$ cat src/rtl/fifo_pkg.sv
// ============================================================================
// Module   : fifo_pkg
// Brief    : FIFO read-mode names and mode decoding shared by FIFO-side blocks.
// Revision : 1.0
// ============================================================================
`default_nettype none

package fifo_pkg;

    localparam string MODE_STANDARD = "Standard";
    localparam string MODE_FWFT     = "FWFT";

    // Anything that is not exactly "FWFT" decodes as Standard.
    function automatic bit is_fwft(input string mode);
        return (mode == MODE_FWFT);
    endfunction

endpackage

`default_nettype wire

$ cat src/rtl/fifo_skid_buf.sv
// ============================================================================
// Module   : fifo_skid_buf
// Brief    : Two-entry ordered buffer; head is always entry 0.
// Revision : 1.0
// ============================================================================
`default_nettype none

module fifo_skid_buf
    import fifo_pkg::*;
#(
    parameter int DATA_WIDTH = 32
) (
    input  logic                  clk,
    input  logic                  rst,
    input  logic                  push,
    input  logic [DATA_WIDTH-1:0] push_data,
    input  logic                  pop,
    output logic [DATA_WIDTH-1:0] head,
    output logic [1:0]            occ
);

    logic [DATA_WIDTH-1:0] r_mem_q [2];
    logic [DATA_WIDTH-1:0] w_mem_d [2];
    logic [1:0]            r_occ_q;
    logic [1:0]            w_occ_d;
    logic [1:0]            w_wr_idx;

    always_comb begin
        w_mem_d  = r_mem_q;
        w_wr_idx = r_occ_q - {1'b0, pop};
        w_occ_d  = r_occ_q + {1'b0, push} - {1'b0, pop};
        if (pop) begin
            w_mem_d[0] = r_mem_q[1];
        end
        // The write slot is taken after the shift, so push+pop lands behind the new head.
        if (push) begin
            if (w_wr_idx == 2'd0) begin
                w_mem_d[0] = push_data;
            end else begin
                w_mem_d[1] = push_data;
            end
        end
    end

    always_ff @(posedge clk) begin
        if (rst) begin
            r_mem_q[0] <= '0;
            r_mem_q[1] <= '0;
            r_occ_q    <= 2'd0;
        end else begin
            r_mem_q <= w_mem_d;
            r_occ_q <= w_occ_d;
        end
    end

    assign head = r_mem_q[0];
    assign occ  = r_occ_q;

    a_no_overflow: assert property (@(posedge clk) disable iff (rst)
        !(push && !pop && (r_occ_q == 2'd2)));

    a_no_underflow: assert property (@(posedge clk) disable iff (rst)
        !(pop && (r_occ_q == 2'd0)));

endmodule

`default_nettype wire

$ cat src/rtl/fifo_stream_reader.sv
// ============================================================================
// Module   : fifo_stream_reader
// Brief    : Drains a synchronous FIFO read port into a valid/ready stream.
// Revision : 1.0
// ============================================================================
`default_nettype none

module fifo_stream_reader
    import fifo_pkg::*;
#(
    parameter int    DATA_WIDTH = 32,
    parameter string MODE       = MODE_STANDARD,
    parameter int    CNT_WIDTH  = 16
) (
    input  logic                  clk,
    input  logic                  rst,
    input  logic                  fifo_empty,
    input  logic [DATA_WIDTH-1:0] fifo_dout,
    output logic                  fifo_ren,
    output logic [DATA_WIDTH-1:0] m_data,
    output logic                  m_valid,
    input  logic                  m_ready,
    output logic [CNT_WIDTH-1:0]  xfer_cnt
);

    localparam bit C_FWFT = is_fwft(MODE);

    logic [1:0]           w_occ;
    logic                 w_pop;
    logic                 w_push;
    logic [2:0]           w_level;
    logic                 r_inflight_q;
    logic                 w_inflight_d;
    logic [CNT_WIDTH-1:0] r_xfer_cnt_q;
    logic [CNT_WIDTH-1:0] w_xfer_cnt_d;

    assign m_valid = (w_occ != 2'd0);
    assign w_pop   = m_valid & m_ready;

    // Words already committed to the buffer after this cycle's pop; a read is
    // only issued when its word is guaranteed a slot.
    assign w_level  = {1'b0, w_occ} + {2'b00, r_inflight_q} - {2'b00, w_pop};
    assign fifo_ren = !rst && !fifo_empty && (w_level <= 3'd1);

    generate
        if (C_FWFT) begin : g_fwft
            always_comb begin
                w_push       = fifo_ren;
                w_inflight_d = 1'b0;
            end
        end else begin : g_std
            always_comb begin
                w_push       = r_inflight_q;
                w_inflight_d = fifo_ren;
            end
        end
    endgenerate

    always_comb begin
        w_xfer_cnt_d = r_xfer_cnt_q + {{(CNT_WIDTH-1){1'b0}}, w_pop};
    end

    always_ff @(posedge clk) begin
        if (rst) begin
            r_inflight_q <= 1'b0;
            r_xfer_cnt_q <= '0;
        end else begin
            r_inflight_q <= w_inflight_d;
            r_xfer_cnt_q <= w_xfer_cnt_d;
        end
    end

    assign xfer_cnt = r_xfer_cnt_q;

    fifo_skid_buf #(
        .DATA_WIDTH (DATA_WIDTH)
    ) u_skid_buf (
        .clk       (clk),
        .rst       (rst),
        .push      (w_push),
        .push_data (fifo_dout),
        .pop       (w_pop),
        .head      (m_data),
        .occ       (w_occ)
    );

endmodule

`default_nettype wire

$ cat config.mk
export PLATFORM = asap7
export DESIGN_NAME = fifo_stream_reader
export DESIGN_NICKNAME = d
export VERILOG_FILES = /design/src/rtl/fifo_pkg.sv /design/src/rtl/fifo_skid_buf.sv /design/src/rtl/fifo_stream_reader.sv
export SDC_FILE = /design/constraint.sdc
export NUM_CORES = 1
export LEC_CHECK = 0
export ABC_AREA = 1
export BUFFER_PORTS_ARGS = -buffer_cell BUFx2_ASAP7_75t_R
export CELL_PAD_IN_SITES_DETAIL_PLACEMENT = 0
export CELL_PAD_IN_SITES_GLOBAL_PLACEMENT = 1
export CORE_MARGIN = 1
export CORE_UTILIZATION = 48
export CORNER = TC
export CTS_CLUSTER_SIZE = 24
export DETAILED_ROUTE_END_ITERATION = 16
export PLACE_DENSITY_LB_ADDON = 0.1
export RECOVER_POWER = 100
export SLEW_MARGIN = 20
export SYNTH_ARGS = -nofsm -noshare
export SYNTH_HDL_FRONTEND = slang
export SYNTH_SLANG_ARGS = --single-unit
$ cat constraint.sdc
# times in ps, capacitances in fF
create_clock -name clk -period 510 [get_ports clk]
set_clock_uncertainty 20 [all_clocks]
set_input_delay 51 -clock clk [delete_from_list [all_inputs] [get_ports clk]]
set_output_delay 51 -clock clk [all_outputs]
set_load 1 [all_outputs]
$ cat asap7_excerpts/config.mk
# Excerpt of asap7/config.mk
# A value set with ?= is a default, which the design's own settings replace.
export DONT_USE_CELLS          = *x1p*_ASAP7* *xp*_ASAP7*
export DONT_USE_CELLS          += SDF* ICG*
export MIN_ROUTING_LAYER       ?= M2
export MIN_CLK_ROUTING_LAYER   ?= M4
export MAX_ROUTING_LAYER       ?= M7
$ cat asap7_excerpts/tech.lef
# Excerpt of asap7/lef/asap7_tech_1x_201209.lef
LAYER M1
  TYPE ROUTING ;
  DIRECTION VERTICAL ;
  PITCH 0.036 ;
  WIDTH 0.018 ;
END M1
LAYER M2
  TYPE ROUTING ;
  DIRECTION HORIZONTAL ;
  WIDTH 0.018 ;
  PITCH 0.045 0.036 ;
END M2
LAYER M3
  TYPE ROUTING ;
  DIRECTION VERTICAL ;
  PITCH 0.036 ;
  WIDTH 0.018 ;
END M3
LAYER M4
  TYPE ROUTING ;
  DIRECTION HORIZONTAL ;
  PITCH 0.048 ;
  WIDTH 0.024 ;
END M4
LAYER M5
  TYPE ROUTING ;
  DIRECTION VERTICAL ;
  PITCH 0.048 ;
  WIDTH 0.024 ;
END M5
LAYER M6
  TYPE ROUTING ;
  DIRECTION HORIZONTAL ;
  PITCH 0.064 ;
  WIDTH 0.032 ;
END M6
LAYER M7
  TYPE ROUTING ;
  DIRECTION VERTICAL ;
  PITCH 0.064 ;
  WIDTH 0.032 ;
  TYPE ROUTING ;
  DIRECTION VERTICAL ;
END M7
# Excerpt of asap7/lef/asap7sc7p5t_28_R_1x_220121a.lef
SITE asap7sc7p5t
  CLASS CORE ;
  SIZE 0.054 BY 0.270 ;
END asap7sc7p5t
$ cat asap7_excerpts/setRC.tcl
# Excerpt of asap7/setRC.tcl
# kohm/um and fF/um, for estimates until the routed wires are extracted.
set_layer_rc -layer M2 -resistance 4.62311E-02 -capacitance 1.84542E-01
set_layer_rc -layer M3 -resistance 3.63251E-02 -capacitance 1.53955E-01
set_layer_rc -layer M4 -resistance 2.03083E-02 -capacitance 1.89434E-01
set_layer_rc -layer M5 -resistance 1.93005E-02 -capacitance 1.71593E-01
set_layer_rc -layer M6 -resistance 1.18619E-02 -capacitance 1.76146E-01
set_layer_rc -layer M7 -resistance 1.25311E-02 -capacitance 1.47030E-01
set_wire_rc -signal -resistance 3.23151E-02 -capacitance 1.73323E-01
set_wire_rc -clock -resistance 5.13971E-02 -capacitance 1.44549E-01
$ cat asap7_excerpts/cells.lib
/* Parts of the Liberty data used for synthesis and timing (excerpt, values as in the source). It
   holds, for a selection of cell families, the type with the most total area after synthesis (run
   1). It also covers part of the worst setup path after synthesis (run 1). Some of that path's arcs
   have their delay table, with only the index points near the path's slews and loads. Where several
   tables fit an arc's edges, the slowest sets its delay; tables that set no delay on this path are
   left out. Units and nominal conditions, the same in each file, are given once. Everything else is
   left out. */
/* asap7/lib/NLDM/asap7sc7p5t_AO_RVT_TT_nldm_211120.lib.gz */
library (asap7sc7p5t_AO_RVT_TT_nldm_211120) {
  delay_model : table_lookup;
  capacitive_load_unit (1,ff);
  leakage_power_unit : "1pW";
  time_unit : "1ps";
  voltage_unit : "1V";
  nom_temperature : 25;
  nom_voltage : 0.7;
  operating_conditions (PVT_0P7V_25C) {
    process : 1;
    temperature : 25;
    voltage : 0.7;
  }
  lu_table_template (delay_template_7x7_x1) {
    variable_1 : input_net_transition;
    variable_2 : total_output_net_capacitance;
  }
  cell (AOI21x1_ASAP7_75t_R) {
    area : 0.11664;
    leakage_power () {
      value : 126.959;
    }
    pin (Y) {
      direction : output;
      function : "(!A1 * !B) + (!A2 * !B)";
      timing () {
        related_pin : "A2";
        timing_sense : negative_unate;
        timing_type : combinational;
        cell_rise (delay_template_7x7_x1) {
          index_1 ("10, 20");
          index_2 ("1.44, 2.88, 5.76");
          values ( \
            "14.4887, 20.0967, 31.2791", \
            "17.1697, 22.8172, 33.9947" \
          );
        }
      }
    }
    pin (A1) {
      direction : input;
      capacitance : 1.11252;
    }
    pin (A2) {
      direction : input;
      capacitance : 0.963289;
    }
    pin (B) {
      direction : input;
      capacitance : 1.13437;
    }
  }
}
/* asap7/lib/NLDM/asap7sc7p5t_INVBUF_RVT_TT_nldm_220122.lib.gz */
library (asap7sc7p5t_INVBUF_RVT_TT_nldm_211120) {
  cell (INVx1_ASAP7_75t_R) {
    area : 0.04374;
    leakage_power () {
      value : 51.1588;
    }
    pin (Y) {
      direction : output;
      function : "!A";
    }
    pin (A) {
      direction : input;
      capacitance : 0.619928;
    }
  }
}
/* asap7/lib/NLDM/asap7sc7p5t_OA_RVT_TT_nldm_211120.lib.gz */
library (asap7sc7p5t_OA_RVT_TT_nldm_211120) {
  cell (OA21x2_ASAP7_75t_R) {
    area : 0.10206;
    leakage_power () {
      value : 177.822;
    }
    pin (Y) {
      direction : output;
      function : "(A1 * B) + (A2 * B)";
    }
    pin (A1) {
      direction : input;
      capacitance : 0.554684;
    }
    pin (A2) {
      direction : input;
      capacitance : 0.584891;
    }
    pin (B) {
      direction : input;
      capacitance : 0.572654;
    }
  }
}
/* asap7/lib/NLDM/asap7sc7p5t_SEQ_RVT_TT_nldm_220123.lib */
library (asap7sc7p5t_SEQ_RVT_TT_nldm_220123) {
  lu_table_template (delay_template_7x7) {
    variable_1 : input_net_transition;
    variable_2 : total_output_net_capacitance;
  }
  cell (DFFHQNx1_ASAP7_75t_R) {
    area : 0.2916;
    leakage_power () {
      value : 229.737;
    }
    pin (QN) {
      direction : output;
      function : "IQN";
      timing () {
        related_pin : "CLK";
        timing_sense : non_unate;
        timing_type : rising_edge;
        cell_fall (delay_template_7x7) {
          index_1 ("5, 10");
          index_2 ("2.88, 5.76, 11.52");
          values ( \
            "58.9449, 71.3712, 92.0028", \
            "60.6831, 73.1098, 93.7363" \
          );
        }
      }
    }
    pin (CLK) {
      direction : input;
      capacitance : 0.474736;
    }
    pin (D) {
      direction : input;
      capacitance : 0.558822;
    }
    ff (IQN,IQNN) {
      clocked_on : "CLK";
      next_state : "!D";
    }
  }
}
/* asap7/lib/NLDM/asap7sc7p5t_SIMPLE_RVT_TT_nldm_211120.lib.gz */
library (asap7sc7p5t_SIMPLE_RVT_TT_nldm_211120) {
  lu_table_template (delay_template_7x7_x1) {
    variable_1 : input_net_transition;
    variable_2 : total_output_net_capacitance;
  }
  cell (NAND2x2_ASAP7_75t_R) {
    area : 0.1458;
    pin (Y) {
      direction : output;
      function : "(!A) + (!B)";
      timing () {
        related_pin : "B";
        timing_sense : negative_unate;
        timing_type : combinational;
        cell_fall (delay_template_7x7_x1) {
          index_1 ("10, 20, 40");
          index_2 ("1.44, 2.88");
          values ( \
            "8.28015, 10.4692", \
            "10.3667, 13.2746", \
            "13.0418, 17.0663" \
          );
        }
      }
    }
    pin (A) {
      direction : input;
      capacitance : 1.92205;
    }
    pin (B) {
      direction : input;
      capacitance : 2.03952;
    }
  }
  cell (NOR2x1_ASAP7_75t_R) {
    area : 0.08748;
    leakage_power () {
      value : 82.0628;
    }
    pin (Y) {
      direction : output;
      function : "(!A * !B)";
    }
    pin (A) {
      direction : input;
      capacitance : 1.00136;
    }
    pin (B) {
      direction : input;
      capacitance : 1.01718;
    }
  }
  cell (XOR2x2_ASAP7_75t_R) {
    area : 0.16038;
    pin (Y) {
      direction : output;
      function : "(A * !B) + (!A * B)";
      timing () {
        related_pin : "A";
        timing_sense : positive_unate;
        timing_type : combinational;
        when : "!B";
        cell_fall (delay_template_7x7_x1) {
          index_1 ("10, 20");
          index_2 ("1.44, 2.88");
          values ( \
            "27.5639, 31.1877", \
            "30.7629, 34.3756" \
          );
        }
      }
    }
    pin (A) {
      direction : input;
      capacitance : 0.920837;
    }
    pin (B) {
      direction : input;
      capacitance : 0.972031;
    }
  }
}
Yosys cells after proc, flatten, opt, wreduce, memory -nomap -nowiden
Cells that the tools add are included.
Word-level totals
  register bits: 83
  bits in latches: 0
  bits in writable memories: 0
  bits in read-only memories: 0
  input port bits: 36
  output and inout port bits: 50
  logic and storage cells: 25
  memories: 0
Cells by class
  add/sub/neg operators: 6
  $mul: 0
  divide/modulo/power cells: 0
  magnitude comparators: 1
  equality and inequality tests: 0
  shift operators: 0
  multiplexer cells: 4
  bitwise operators: 2
  reductions and logical operators: 7
Operators with widths (count)
  32-bit two-way mux: 3
  64-bit two-way mux: 1
  16-bit by 1-bit adder with 16-bit output: 1
  2-bit by 1-bit subtractor with 2-bit output: 2
  2-bit by 1-bit adder with 3-bit output: 1
  3-bit by 1-bit <= comparator with 1-bit output, second input constant: 1
  3-bit by 1-bit subtractor with 3-bit output: 1
  2-bit by 1-bit adder with 2-bit output: 1
  1-bit logical AND: 2
  1-bit zero test: 2
  2-bit zero test: 1
  2-bit AND reduction: 1
  2-bit nonzero test: 1
  1-bit AND: 1
  1-bit inverter: 1

Longest topological paths before layout
Gate-level depths: netlist (run 1).
  depth after elaboration: 6
  gate-level depth with buffers: 7
  depth with buffers taken out: 7

By module
From an unflattened synthesis (run 1), not the netlist that was laid out.
Second synthesis, totals
  cells, all modules: 592
  area, all modules: 71.617 sq um
By module, submodules not included
  fifo_skid_buf: times used 1, cells each 472, area an instance 57.576 sq um, sequential area each 19.246 sq um
  fifo_stream_reader: times used 1, cells each 120, area an instance 14.041 sq um, sequential area each 4.957 sq um

Worst setup path before layout (run 1)
OpenSTA, ideal clock, no wires.
  path kind: flip-flop to output port
  start point: reg u_skid_buf.r_occ_q[0] (netlist: u_skid_buf.occ[0])
  end point: out fifo_ren
  arrival time: 194.5 ps
  required time: 439.0 ps
  slack: 244.5 ps
  stages on the path, launching flop included: 6
  path buffers: 0
  cell sequence: DFFHQNx1 -> NAND2x2 -> NAND2x2 -> XOR2x2 -> AOI21x1 -> AND3x1
On the way
  word-level cells in the longest chain between the ends: 5
  elaborated cells on any way between the ends: 6
  classes of those cells: add/sub: 2; order compare: 1; bitwise: 1; reduce/logical: 2
Ends and longest elaborated chain
  from (decl): RTL line fifo_skid_buf.sv:24  | logic [1:0] r_occ_q;
  from (signal assigned): RTL line fifo_skid_buf.sv:52  | r_occ_q <= w_occ_d;
  2-bit nonzero test: RTL line fifo_stream_reader.sv:37  | assign m_valid = (w_occ != 2'd0);
  via m_valid: RTL line fifo_stream_reader.sv:21  | output logic m_valid,
  1-bit AND: RTL line fifo_stream_reader.sv:38  | assign w_pop = m_valid & m_ready;
  3-bit by 1-bit subtractor with 3-bit output: RTL line fifo_stream_reader.sv:42  | assign w_level = {1'b0, w_occ} + {2'b00, r_inflight_q} - {2'b00, w_pop};
  3-bit by 1-bit <= comparator with 1-bit output: RTL line fifo_stream_reader.sv:43  | assign fifo_ren = !rst && !fifo_empty && (w_level <= 3'd1);
  1-bit logical AND: RTL line fifo_stream_reader.sv:43
  to (decl): RTL line fifo_stream_reader.sv:19  | output logic fifo_ren,
The timed path passes the listed nets, and every way through them passes these cells.

Worst setup path after layout (run 1)
  start point: reg u_skid_buf.r_occ_q[0] (netlist: u_skid_buf.occ[0])
  end point: reg u_skid_buf.r_mem_q[17] (netlist bit)
On the way
  word-level cells in the longest chain between the ends: 6
Ends and longest elaborated chain
  2-bit nonzero test: RTL line fifo_stream_reader.sv:37
  1-bit AND: RTL line fifo_stream_reader.sv:38
  2-bit by 1-bit subtractor with 2-bit output *: RTL line fifo_skid_buf.sv:30  | w_wr_idx = r_occ_q - {1'b0, pop};
  2-bit zero test *: RTL line fifo_skid_buf.sv:37  | if (w_wr_idx == 2'd0) begin
  1-bit inverter (no source line) *
  2-bit AND reduction (no source line) *
  to (signal assigned): RTL line fifo_skid_buf.sv:51  | r_mem_q <= w_mem_d;
  to (decl): RTL line fifo_skid_buf.sv:22  | logic [DATA_WIDTH-1:0] r_mem_q [2];
Mark *: on every way between the ends. The rest lies on a longest branch, timed or not.
A chain may end at the register's enable or synchronous reset.

The excerpt's cells in the synthesized netlist (run 1)
Cells by type
  DFFHQNx1: count 83, area 24.203 sq um
  AOI21x1: count 73, area 8.515 sq um
  OA21x2: count 67, area 6.838 sq um
  INVx1: count 94, area 4.112 sq um
  NOR2x1: count 47, area 4.112 sq um
  NAND2x2: count 3, area 0.437 sq um
  XOR2x2: count 2, area 0.321 sq um
  types not in the excerpt (21): count 154, area 15.032 sq um
  all cells: count 523, area 63.569 sq um

Cell delays on the worst setup path before layout (run 1)
OpenSTA, ideal clock, no wires.
Launch
  path kind: flip-flop to output port
  launch clock arrival: 0.0 ps
Arcs
  DFFHQNx1: timing arc CLK->QN, edge in and out rise->fall, input transition 0.0 ps, fanout 5, load capacitance 5.08 fF, arc delay 66.7 ps
  NAND2x2: timing arc B->Y, edge in and out fall->rise, input transition 48.8 ps, fanout 3, load capacitance 5.67 fF, arc delay 32.2 ps
  NAND2x2: timing arc B->Y, edge in and out rise->fall, input transition 37.4 ps, fanout 3, load capacitance 2.08 fF, arc delay 14.4 ps
  XOR2x2: timing arc A->Y, edge in and out fall->fall, input transition 16.6 ps, fanout 3, load capacitance 2.51 fF, arc delay 32.4 ps
  AOI21x1: timing arc A2->Y, edge in and out fall->rise, input transition 16.1 ps, fanout 3, load capacitance 2.20 fF, arc delay 19.1 ps
  AND3x1: timing arc A->Y, edge in and out rise->rise, input transition 28.7 ps, fanout 1, load capacitance 1.00 fF, arc delay 29.7 ps
At the end point
  arrival time: 194.5 ps
  required time: 439.0 ps
  slack: 244.5 ps

==> results.yml, run 1 <==
cts:
  numCtsBuffers: 9
  cts_root_buf: "BUFx4"
  cts_tree: "done"
  clock_latency_ps: 64
  cts_setup_buffers: 0
  cts.path.max_buffers: 2
  clock-sinks: 83
  clk_pin_slew_ps: 25
  htree_levels: 3
synth:
  synthCells: 523
  netlist.area_leader.share: 0.381
  yosys.area.top_type: "DFFHQNx1"
  synthFlopType: "DFFHQNx1"
  synth_xor_area_frac: 0.00505
  seq_area_frac_synth: 0.381
  ys_types: 28
  syn_nets: 559
  synth-simple-area-share: 0.157
  synth_area_per_cell_um2: 0.122
  synth_compound_area_frac: 0.308
  synthTopCellsByArea: "DFFHQNx1, AOI21x1, OA21x2"
  synth_comb_area_leader: "compound AO/OA/AOI/OAI gates"
  async_flop_share: 0
  yosys_warnings: 1
  synth_seq_cells: 83
  synth.most_common_cell: "INVx1"
  synth_common_cells: "INVx1, DFFHQNx1, AOI21x1, OA21x2, NOR2x1"
  syn_area_um2: 63.6
  synth_adder_area_share: 0
sta:
  period_needed_ps: 412
  fin_tns_setup_ps: 0
  setup_viol: 0
  finalHoldViolCount: 0
  rsz0062_at_grt: "no"
  worst-slew-pin-transition_ps: 316
  finalCritPeriodShare: 0.809
  slew_viol_final: 0
  fin_ws_ps: 97.6
  maxSlewHeadroom: 0.0110
  max_freq_ghz: 2.42
critical_path:
  crit_path_end_kind: "flip-flop"
  critPathRequiredTime_ps: 542
  critPathLaunchType: "flip-flop"
  arrival_ps: 444
  cp_slowest_cell: "BUFx2"
  critPathMaxFanout: 48
  critical_path_class: "reg -> reg"
  critPathMaxStageDelay_ps: 122
  path_cells: "INVx1 -> AO21x1 -> NAND2x1 -> BUFx2 -> OA21x2"
placement:
  io_buffers: 85
  pre_cts_slack_ps: 179
  gp_congestion: 0.518
  hpwl_um: 731
global_route:
  grt-ovfl-total: 0
  grt_pass1_vias: 4175
  grt_pass1_wl_um: 1780
  grt_max_degree: 66
  m4_usage: 0.0267
  use_m3: 0.144
  busiest_layer: "M2"
  grt.total_usage: 0.0749
  use_m2: 0.164
pwr:
  pwr_density_cell_nw_per_um2: 6210
  p_sw_frac: 0.268
  power_switching_w: 0.000119
  p_total_w: 0.000445
  p_clk_frac: 0.298
  combPwrFrac: 0.208
  p_leak_nw: 61.3
  worst_ir_drop_vdd_uv: 1880
  cell_internal_pwr_w: 0.000325
  seqPwrFrac: 0.494
finish:
  drive_gt1_frac: 0.357
  final_net_count: 631
  fin_util: 0.551
  nFillCells: 727
  n_antenna_cell: 0
  area_growth_pct: 12.5
route:
  dr.first_iter.drc_count: 84
  wl_um: 1060
  antenna_left: 0
  drc: 0
  routed_via_density: 6.15
  wire_per_inst_um: 1.55
  first_pass_iters: 3
  num_vias: 4200
die:
  ios: 86
  die_x_um: 13.5
  die_y_um: 13.5
  start_util: 0.490
  core_area_um2: 130
  core.rowCount: 42
  die-area_um2: 182
run_status:
  status: "complete, no violations"
min_path:
  hold_path.class: "in -> reg"
job:
  drv_cap: 0
## repair_timing
| item | in CTS | in global routing |
|---|---|---|
| resized for setup | 0 | 0 |
| hold endpoints to repair | 58 | 1 |
| endpoints found under the setup margin | 0 | 0 |
| hold buffers | 33 | 1 |
## registers in the layout, indices dropped and copies added (netlist names)
register            count
xfer_cnt               16
u_skid_buf.head        32
u_skid_buf.r_mem_q     32
u_skid_buf.occ          2
r_inflight_q            1
## routing by layer
layer  routed length (µm)  share of wire  vias to the layer above
M7                      0              0                        -
M1                      -              -                     1773
M5                     50          0.047                        0
M2                    449           0.42                     2213
M3                    485           0.46                      153
M4                     72          0.068                       61
M6                      0              0                        0
## placed cells by master (no fill, tap or decap), drive strengths merged
cell type,count
NOR3,4
AND3,9
DFFHQN,83
OAI21,7
NAND3,11
OR4,1
NAND2,18
OA21,67
BUF,138
INV,96
AO21,35
AOI21,73
NOR2,49
AOI211,2
AND4,2
XOR2,2
AND2,2
## metrics by stage
step                hold slack (ps)  cells  area, µm²
finish                         5.62    683       71.5
global route                   1.11    683       71.5
CTS                           0.452    682       71.8
detailed placement             42.0    634       67.5
global placement               41.6    634       67.5
floorplan                      39.3    523       63.6
## power groups by stage
stage               clock (W)  combinational (W)  sequential [W]
finish               0.000133          0.0000924        0.000220
global route         0.000140          0.0000979        0.000220
CTS                  0.000135          0.0000943        0.000220
detailed placement          0          0.0000897        0.000228
global placement            0          0.0000890        0.000228
floorplan                   0          0.0000815        0.000228
## layout make-up
class	instances	area, µm²	share of cell area
Timing Repair Buffer	123	9.13	0.128
Tap cell	84	2.45	0.0342
Sequential cell	83	24.2	0.338
Clock buffer	15	1.90	0.0265
Multi-Input combinational cell	282	29.6	0.414
Inverter	96	4.24	0.0593
## worst max-delay path, delay by kind of cell, from the launching register on
kind / cells / cell delay [ps]
AND/OR/NAND/NOR: 1 / 71
buffers and inverters: 2 / 139
flip-flops: 1 / 73
AO/OA/AOI/OAI: 2 / 83
## final timing paths
kind / slack, ps / to / startpoint / depth (start not counted)
max reg2reg: 98 / u_skid_buf.r_mem_q[17] / u_skid_buf.occ[0] / 5
min: 6 / u_skid_buf.r_mem_q[18] / fifo_dout[18] / 3
min reg2reg: 41 / xfer_cnt[2] / xfer_cnt[2] / 1
max: 98 / u_skid_buf.r_mem_q[17] / u_skid_buf.occ[0] / 5
## cell families (layout without fill, tap and decap cells)
kind of cell | count (synthesis) | count (layout)
XOR/XNOR | 2 | 2
buffers and inverters | 158 | 234
flip-flops | 83 | 83
AO/OA/AOI/OAI | 184 | 184
AND/OR/NAND/NOR | 96 | 96
Power figures use the tool's default switching activity.
==> inputs of run 2 (changes only) <==
--- a/config.mk
+++ b/config.mk
@@ -10,7 +10,7 @@
 export CELL_PAD_IN_SITES_DETAIL_PLACEMENT = 0
 export CELL_PAD_IN_SITES_GLOBAL_PLACEMENT = 1
 export CORE_MARGIN = 1
-export CORE_UTILIZATION = 48
+export CORE_UTILIZATION = 44
 export CORNER = TC
 export CTS_CLUSTER_SIZE = 24
 export DETAILED_ROUTE_END_ITERATION = 16
==> constraint.sdc (replaced) <==
# times in ps, capacitances in fF
create_clock -name clk -period 410 [get_ports clk]
set_clock_uncertainty 20 [all_clocks]
set_input_delay 41 -clock clk [delete_from_list [all_inputs] [get_ports clk]]
set_output_delay 41 -clock clk [all_outputs]
set_load 1 [all_outputs]
==> results.yml, run 2 (synthesis results as in run 1) <==
critical_path:
  critPathMaxStageDelay_ps: 72
  arrival_ps: 297
  path_cells: "NAND2x1 -> NAND2x2 -> XOR2x2 -> AOI21x1 -> AND3x1 -> BUFx2"
  critPathLaunchType: "flip-flop"
  critPathMaxFanout: 5
  crit_path_end_kind: "output port"
  critical_path_class: "reg -> out"
  critPathRequiredTime_ps: 349
  cp_slowest_cell: "DFFHQNx1"
cts:
  clock_latency_ps: 64
  cts_resized: 0
  cts_setup_buffers: 0
  cts_tree: "done"
  cts.path.max_buffers: 2
  cts_root_buf: "BUFx4"
  numCtsBuffers: 9
  clock-sinks: 83
  hold_buffers: 71
  htree_levels: 3
  clk_pin_slew_ps: 24
finish:
  mostFrequentLayoutCell: "BUFx2"
  multi_input_area_um2: 29.6
  final_cell_mix: "BUFx2, INVx1, DFFHQNx1, AOI21x1, OA21x2"
  nFillCells: 807
  regArea_um2: 24.2
  n_antenna_cell: 0
  final_cell_area_um2: 74.1
  drive_gt1_frac: 0.395
  final_net_count: 671
  area_growth_pct: 16.5
global_route:
  grt_pass1_wl_um: 1900
  grt-ovfl-total: 0
  grt_pass1_vias: 4412
  grt_max_degree: 66
  grt.total_usage: 0.0747
route:
  routed_via_density: 6.10
  wire_per_inst_um: 1.60
  antenna_left: 0
  wl_um: 1160
  drc: 0
  num_vias: 4428
  first_pass_iters: 4
  dr.first_iter.drc_count: 57
sta:
  slew_viol_final: 0
  rsz0062_at_grt: "no"
  maxSlewHeadroom: 0.407
  finalCritPeriodShare: 0.872
  setup_viol: 0
  max_freq_ghz: 2.80
  fin_tns_setup_ps: 0
  finalHoldViolCount: 0
  worst-slew-pin-transition_ps: 190
  period_needed_ps: 358
placement:
  gp_congestion: 0.520
  io_buffers: 85
  hpwl_um: 767
  placed_cell_area_um2: 67.9
job:
  drv_cap: 0
pwr:
  worst_ir_drop_vdd_uv: 1660
  pwr_density_cell_nw_per_um2: 7060
  p_leak_nw: 63.9
run_status:
  status: "complete, no violations"
die:
  die_y_um: 14.0
  ios: 86
  core.rowCount: 44
  core_area_um2: 142
  die-area_um2: 197
  die_x_um: 14.0
  start_util: 0.446
min_path:
  hold_path.class: "in -> reg"
## run 2: cell types whose count changed in the layout (fill, tap and decap cells not counted), sizes merged
cell / change
BUF: +39
## run 2: layer usage
| metal | track usage | wire length [µm] | up-vias |
|---|---|---|---|
| M1 | - | - | 1852 |
| M6 | 0 | 0 | 0 |
| M3 | 0.146 | 543 | 177 |
| M7 | 0 | 0 | - |
| M5 | 0.0333 | 54 | 0 |
| M2 | 0.161 | 483 | 2341 |
| M4 | 0.0248 | 78 | 58 |
## run 2: report_power, final
part | total (W) | internal (W) | switching, W | leakage (nW)
combinational | 0.000122 | 0.0000602 | 0.0000622 | 44.1
sequential | 0.000273 | 0.000264 | 0.00000869 | 18.4
clock | 0.000127 | 0.0000515 | 0.0000760 | 1.42
## run 2: worst paths after layout
path / depth (start not counted) / start / to / slack [ps]
max: 6 / u_skid_buf.occ[0] / fifo_ren / 52
min: 5 / fifo_dout[16] / u_skid_buf.head[16] / 8
max reg2reg: 6 / u_skid_buf.occ[0] / u_skid_buf.head[18] / 55
min reg2reg: 1 / xfer_cnt[2] / xfer_cnt[2] / 42
## run 2: area by class of cell
class / count / area share
multi-input cells: 282 / 0.399
flip-flops and latches: 83 / 0.327
repair buffers: 163 / 0.165
inverters: 96 / 0.0573
well taps: 88 / 0.0346
clock buffers: 14 / 0.0173
## run 2: through the flow
step            util  instances  total power, W  setup slack (ps)  hold WS [ps]
3_5_place_dp   0.477        641        0.000397               102          41.6
4_1_cts        0.522        726        0.000530              51.3          5.02
6_report       0.520        726        0.000523              52.4          7.60
2_1_floorplan      -        523        0.000385               155          31.4
3_3_place_gp   0.477        641        0.000396               106          41.1
5_1_grt        0.520        726        0.000541              37.5          4.17
## run 2: worst max-delay path: cells and delay by family, from the launching register on
| kind | cells | cell delay [ps] |
|---|---|---|
| simple gates | 3 | 84 |
| flops | 1 | 72 |
| xor+xnor | 1 | 34 |
| compound gates | 1 | 22 |
| buf+inv | 1 | 19 |
==> inputs of run 3 (changes only) <==
--- a/config.mk
+++ b/config.mk
@@ -9,6 +9,7 @@
 export BUFFER_PORTS_ARGS = -buffer_cell BUFx2_ASAP7_75t_R
 export CELL_PAD_IN_SITES_DETAIL_PLACEMENT = 0
 export CELL_PAD_IN_SITES_GLOBAL_PLACEMENT = 1
+export CORE_ASPECT_RATIO = 0.5
 export CORE_MARGIN = 1
 export CORE_UTILIZATION = 44
 export CORNER = TC
==> results.yml, run 3 (synthesis results as in run 1) <==
finish:
  area_growth_pct: 14.8
  fin_util: 0.514
  n_antenna_cell: 0
  drive_gt1_frac: 0.390
  final_cell_mix: "BUFx2, INVx1, DFFHQNx1, AOI21x1, OA21x2"
  final_net_count: 664
  mostFrequentLayoutCell: "BUFx2"
critical_path:
  r2r-start: "u_skid_buf.occ[0]"
  critPathRequiredTime_ps: 443
  critPathMaxFanout: 56
  reg2regPathDepth: 6
  rrSetupSlack_ps: 45
  arrival_ps: 398
  critPathMaxStageDelay_ps: 93
  cpMostUsedCell: "AO21x1"
  crit_path_end_kind: "flip-flop"
  regToRegEndpoint: "u_skid_buf.head[9]"
  cp_slowest_cell: "BUFx3"
  path_cells: "INVx1 -> AO21x1 -> NOR2x1 -> BUFx3 -> AO21x1 -> OA21x2"
  critical_path_class: "reg -> reg"
  critPathLaunchType: "flip-flop"
placement:
  pre_cts_slack_ps: 115
  gp_congestion: 0.515
  hpwl_um: 747
  io_buffers: 85
cts:
  cts_setup_buffers: 0
  clk_pin_slew_ps: 28
  numCtsBuffers: 9
  htree_levels: 3
  cts_root_buf: "BUFx4"
  cts.path.max_buffers: 2
  clock_latency_ps: 64
  clock-sinks: 83
  cts_tree: "done"
pwr:
  worst_ir_drop_vdd_uv: 1850
  pwr_density_cell_nw_per_um2: 7390
  p_leak_nw: 63.2
global_route:
  grt.total_usage: 0.0719
  grt_pass1_vias: 4291
  grt-ovfl-total: 0
  grt_pass1_wl_um: 1890
  grt_max_degree: 75
die:
  die_x_um: 19.0
  ios: 86
  die_y_um: 10.5
  core_area_um2: 142
  start_util: 0.448
  die-area_um2: 199
  core.rowCount: 31
sta:
  worst-slew-pin-transition_ps: 179
  maxSlewHeadroom: 0.442
  fin_tns_setup_ps: 0
  finalHoldViolCount: 0
  setup_viol: 0
  rsz0062_at_grt: "no"
  max_freq_ghz: 2.74
  fin_ws_ps: 44.6
  period_needed_ps: 365
  slew_viol_final: 0
  finalCritPeriodShare: 0.891
route:
  routed_via_density: 6.16
  antenna_left: 0
  first_pass_iters: 4
  drc: 0
  wl_um: 1120
  dr.first_iter.drc_count: 126
  wire_per_inst_um: 1.61
  num_vias: 4282
job:
  drv_cap: 0
run_status:
  status: "complete, no violations"
min_path:
  hold_end: "u_skid_buf.head[14]"
  holdPathStages: 5
  hp-start: "fifo_dout[14]"
  hold_path.class: "in -> reg"
## run 3: worst max path at each step
stage	from	endpoint	slack, ps
3_3_place_gp	u_skid_buf.occ[0]	u_skid_buf.head[14]	117
5_1_grt	u_skid_buf.occ[0]	fifo_ren	37
4_1_cts	u_skid_buf.occ[0]	fifo_ren	53
2_1_floorplan	u_skid_buf.occ[0]	fifo_ren	155
3_5_place_dp	u_skid_buf.occ[0]	xfer_cnt[9]	115
6_report	u_skid_buf.occ[0]	u_skid_buf.head[9]	45
## run 3: area by class of cell
cell class                      instances  area [µm²]
Tap cell                               62        1.81
Clock buffer                           11        1.20
Clock inverter                          5       0.437
Multi-Input combinational cell        282        29.6
Timing Repair Buffer                  156        11.5
Sequential cell                        83        24.2
Inverter                               96        4.24
Fill cell                             841        68.9
## run 3: power by group
group	switching, W	internal, W	leakage, nW	total [W]
registers	0.00000861	0.000264	18.4	0.000273
logic	0.0000611	0.0000596	42.8	0.000121
clock network	0.0000876	0.0000584	1.96	0.000146
## run 3: per-layer routing
metal	share of wire	wire length [µm]	global-route usage
M4	0.066	74	0.0305
M6	0	0	0
M2	0.45	506	0.169
M3	0.44	495	0.132
M7	0	0	0
M5	0.035	39	0.0201
## run 3: stage by stage
stage / instances / hold slack, ps / total power [W] / cell area, µm²
2_1_floorplan: 523 / 31.4 / 0.000385 / 63.6
3_3_place_gp: 613 / 41.9 / 0.000397 / 67.1
3_5_place_dp: 613 / 41.8 / 0.000397 / 67.1
4_1_cts: 695 / 2.94 / 0.000548 / 73.6
5_1_grt: 695 / 0.0508 / 0.000559 / 73.0
6_report: 695 / 4.30 / 0.000540 / 73.0
## run 3: what timing repair did
item	4_1_cts	5_1_grt
hold buffers	66	0
gates resized for setup	0	0
endpoints found under the hold margin	65	0
## run 3: critical path, delay by kind of cell (launching register included)
family | cells | cell delay [ps]
buffers and inverters | 2 | 111
flip-flops | 1 | 73
AO/OA/AOI/OAI | 3 | 88
AND/OR/NAND/NOR | 1 | 42
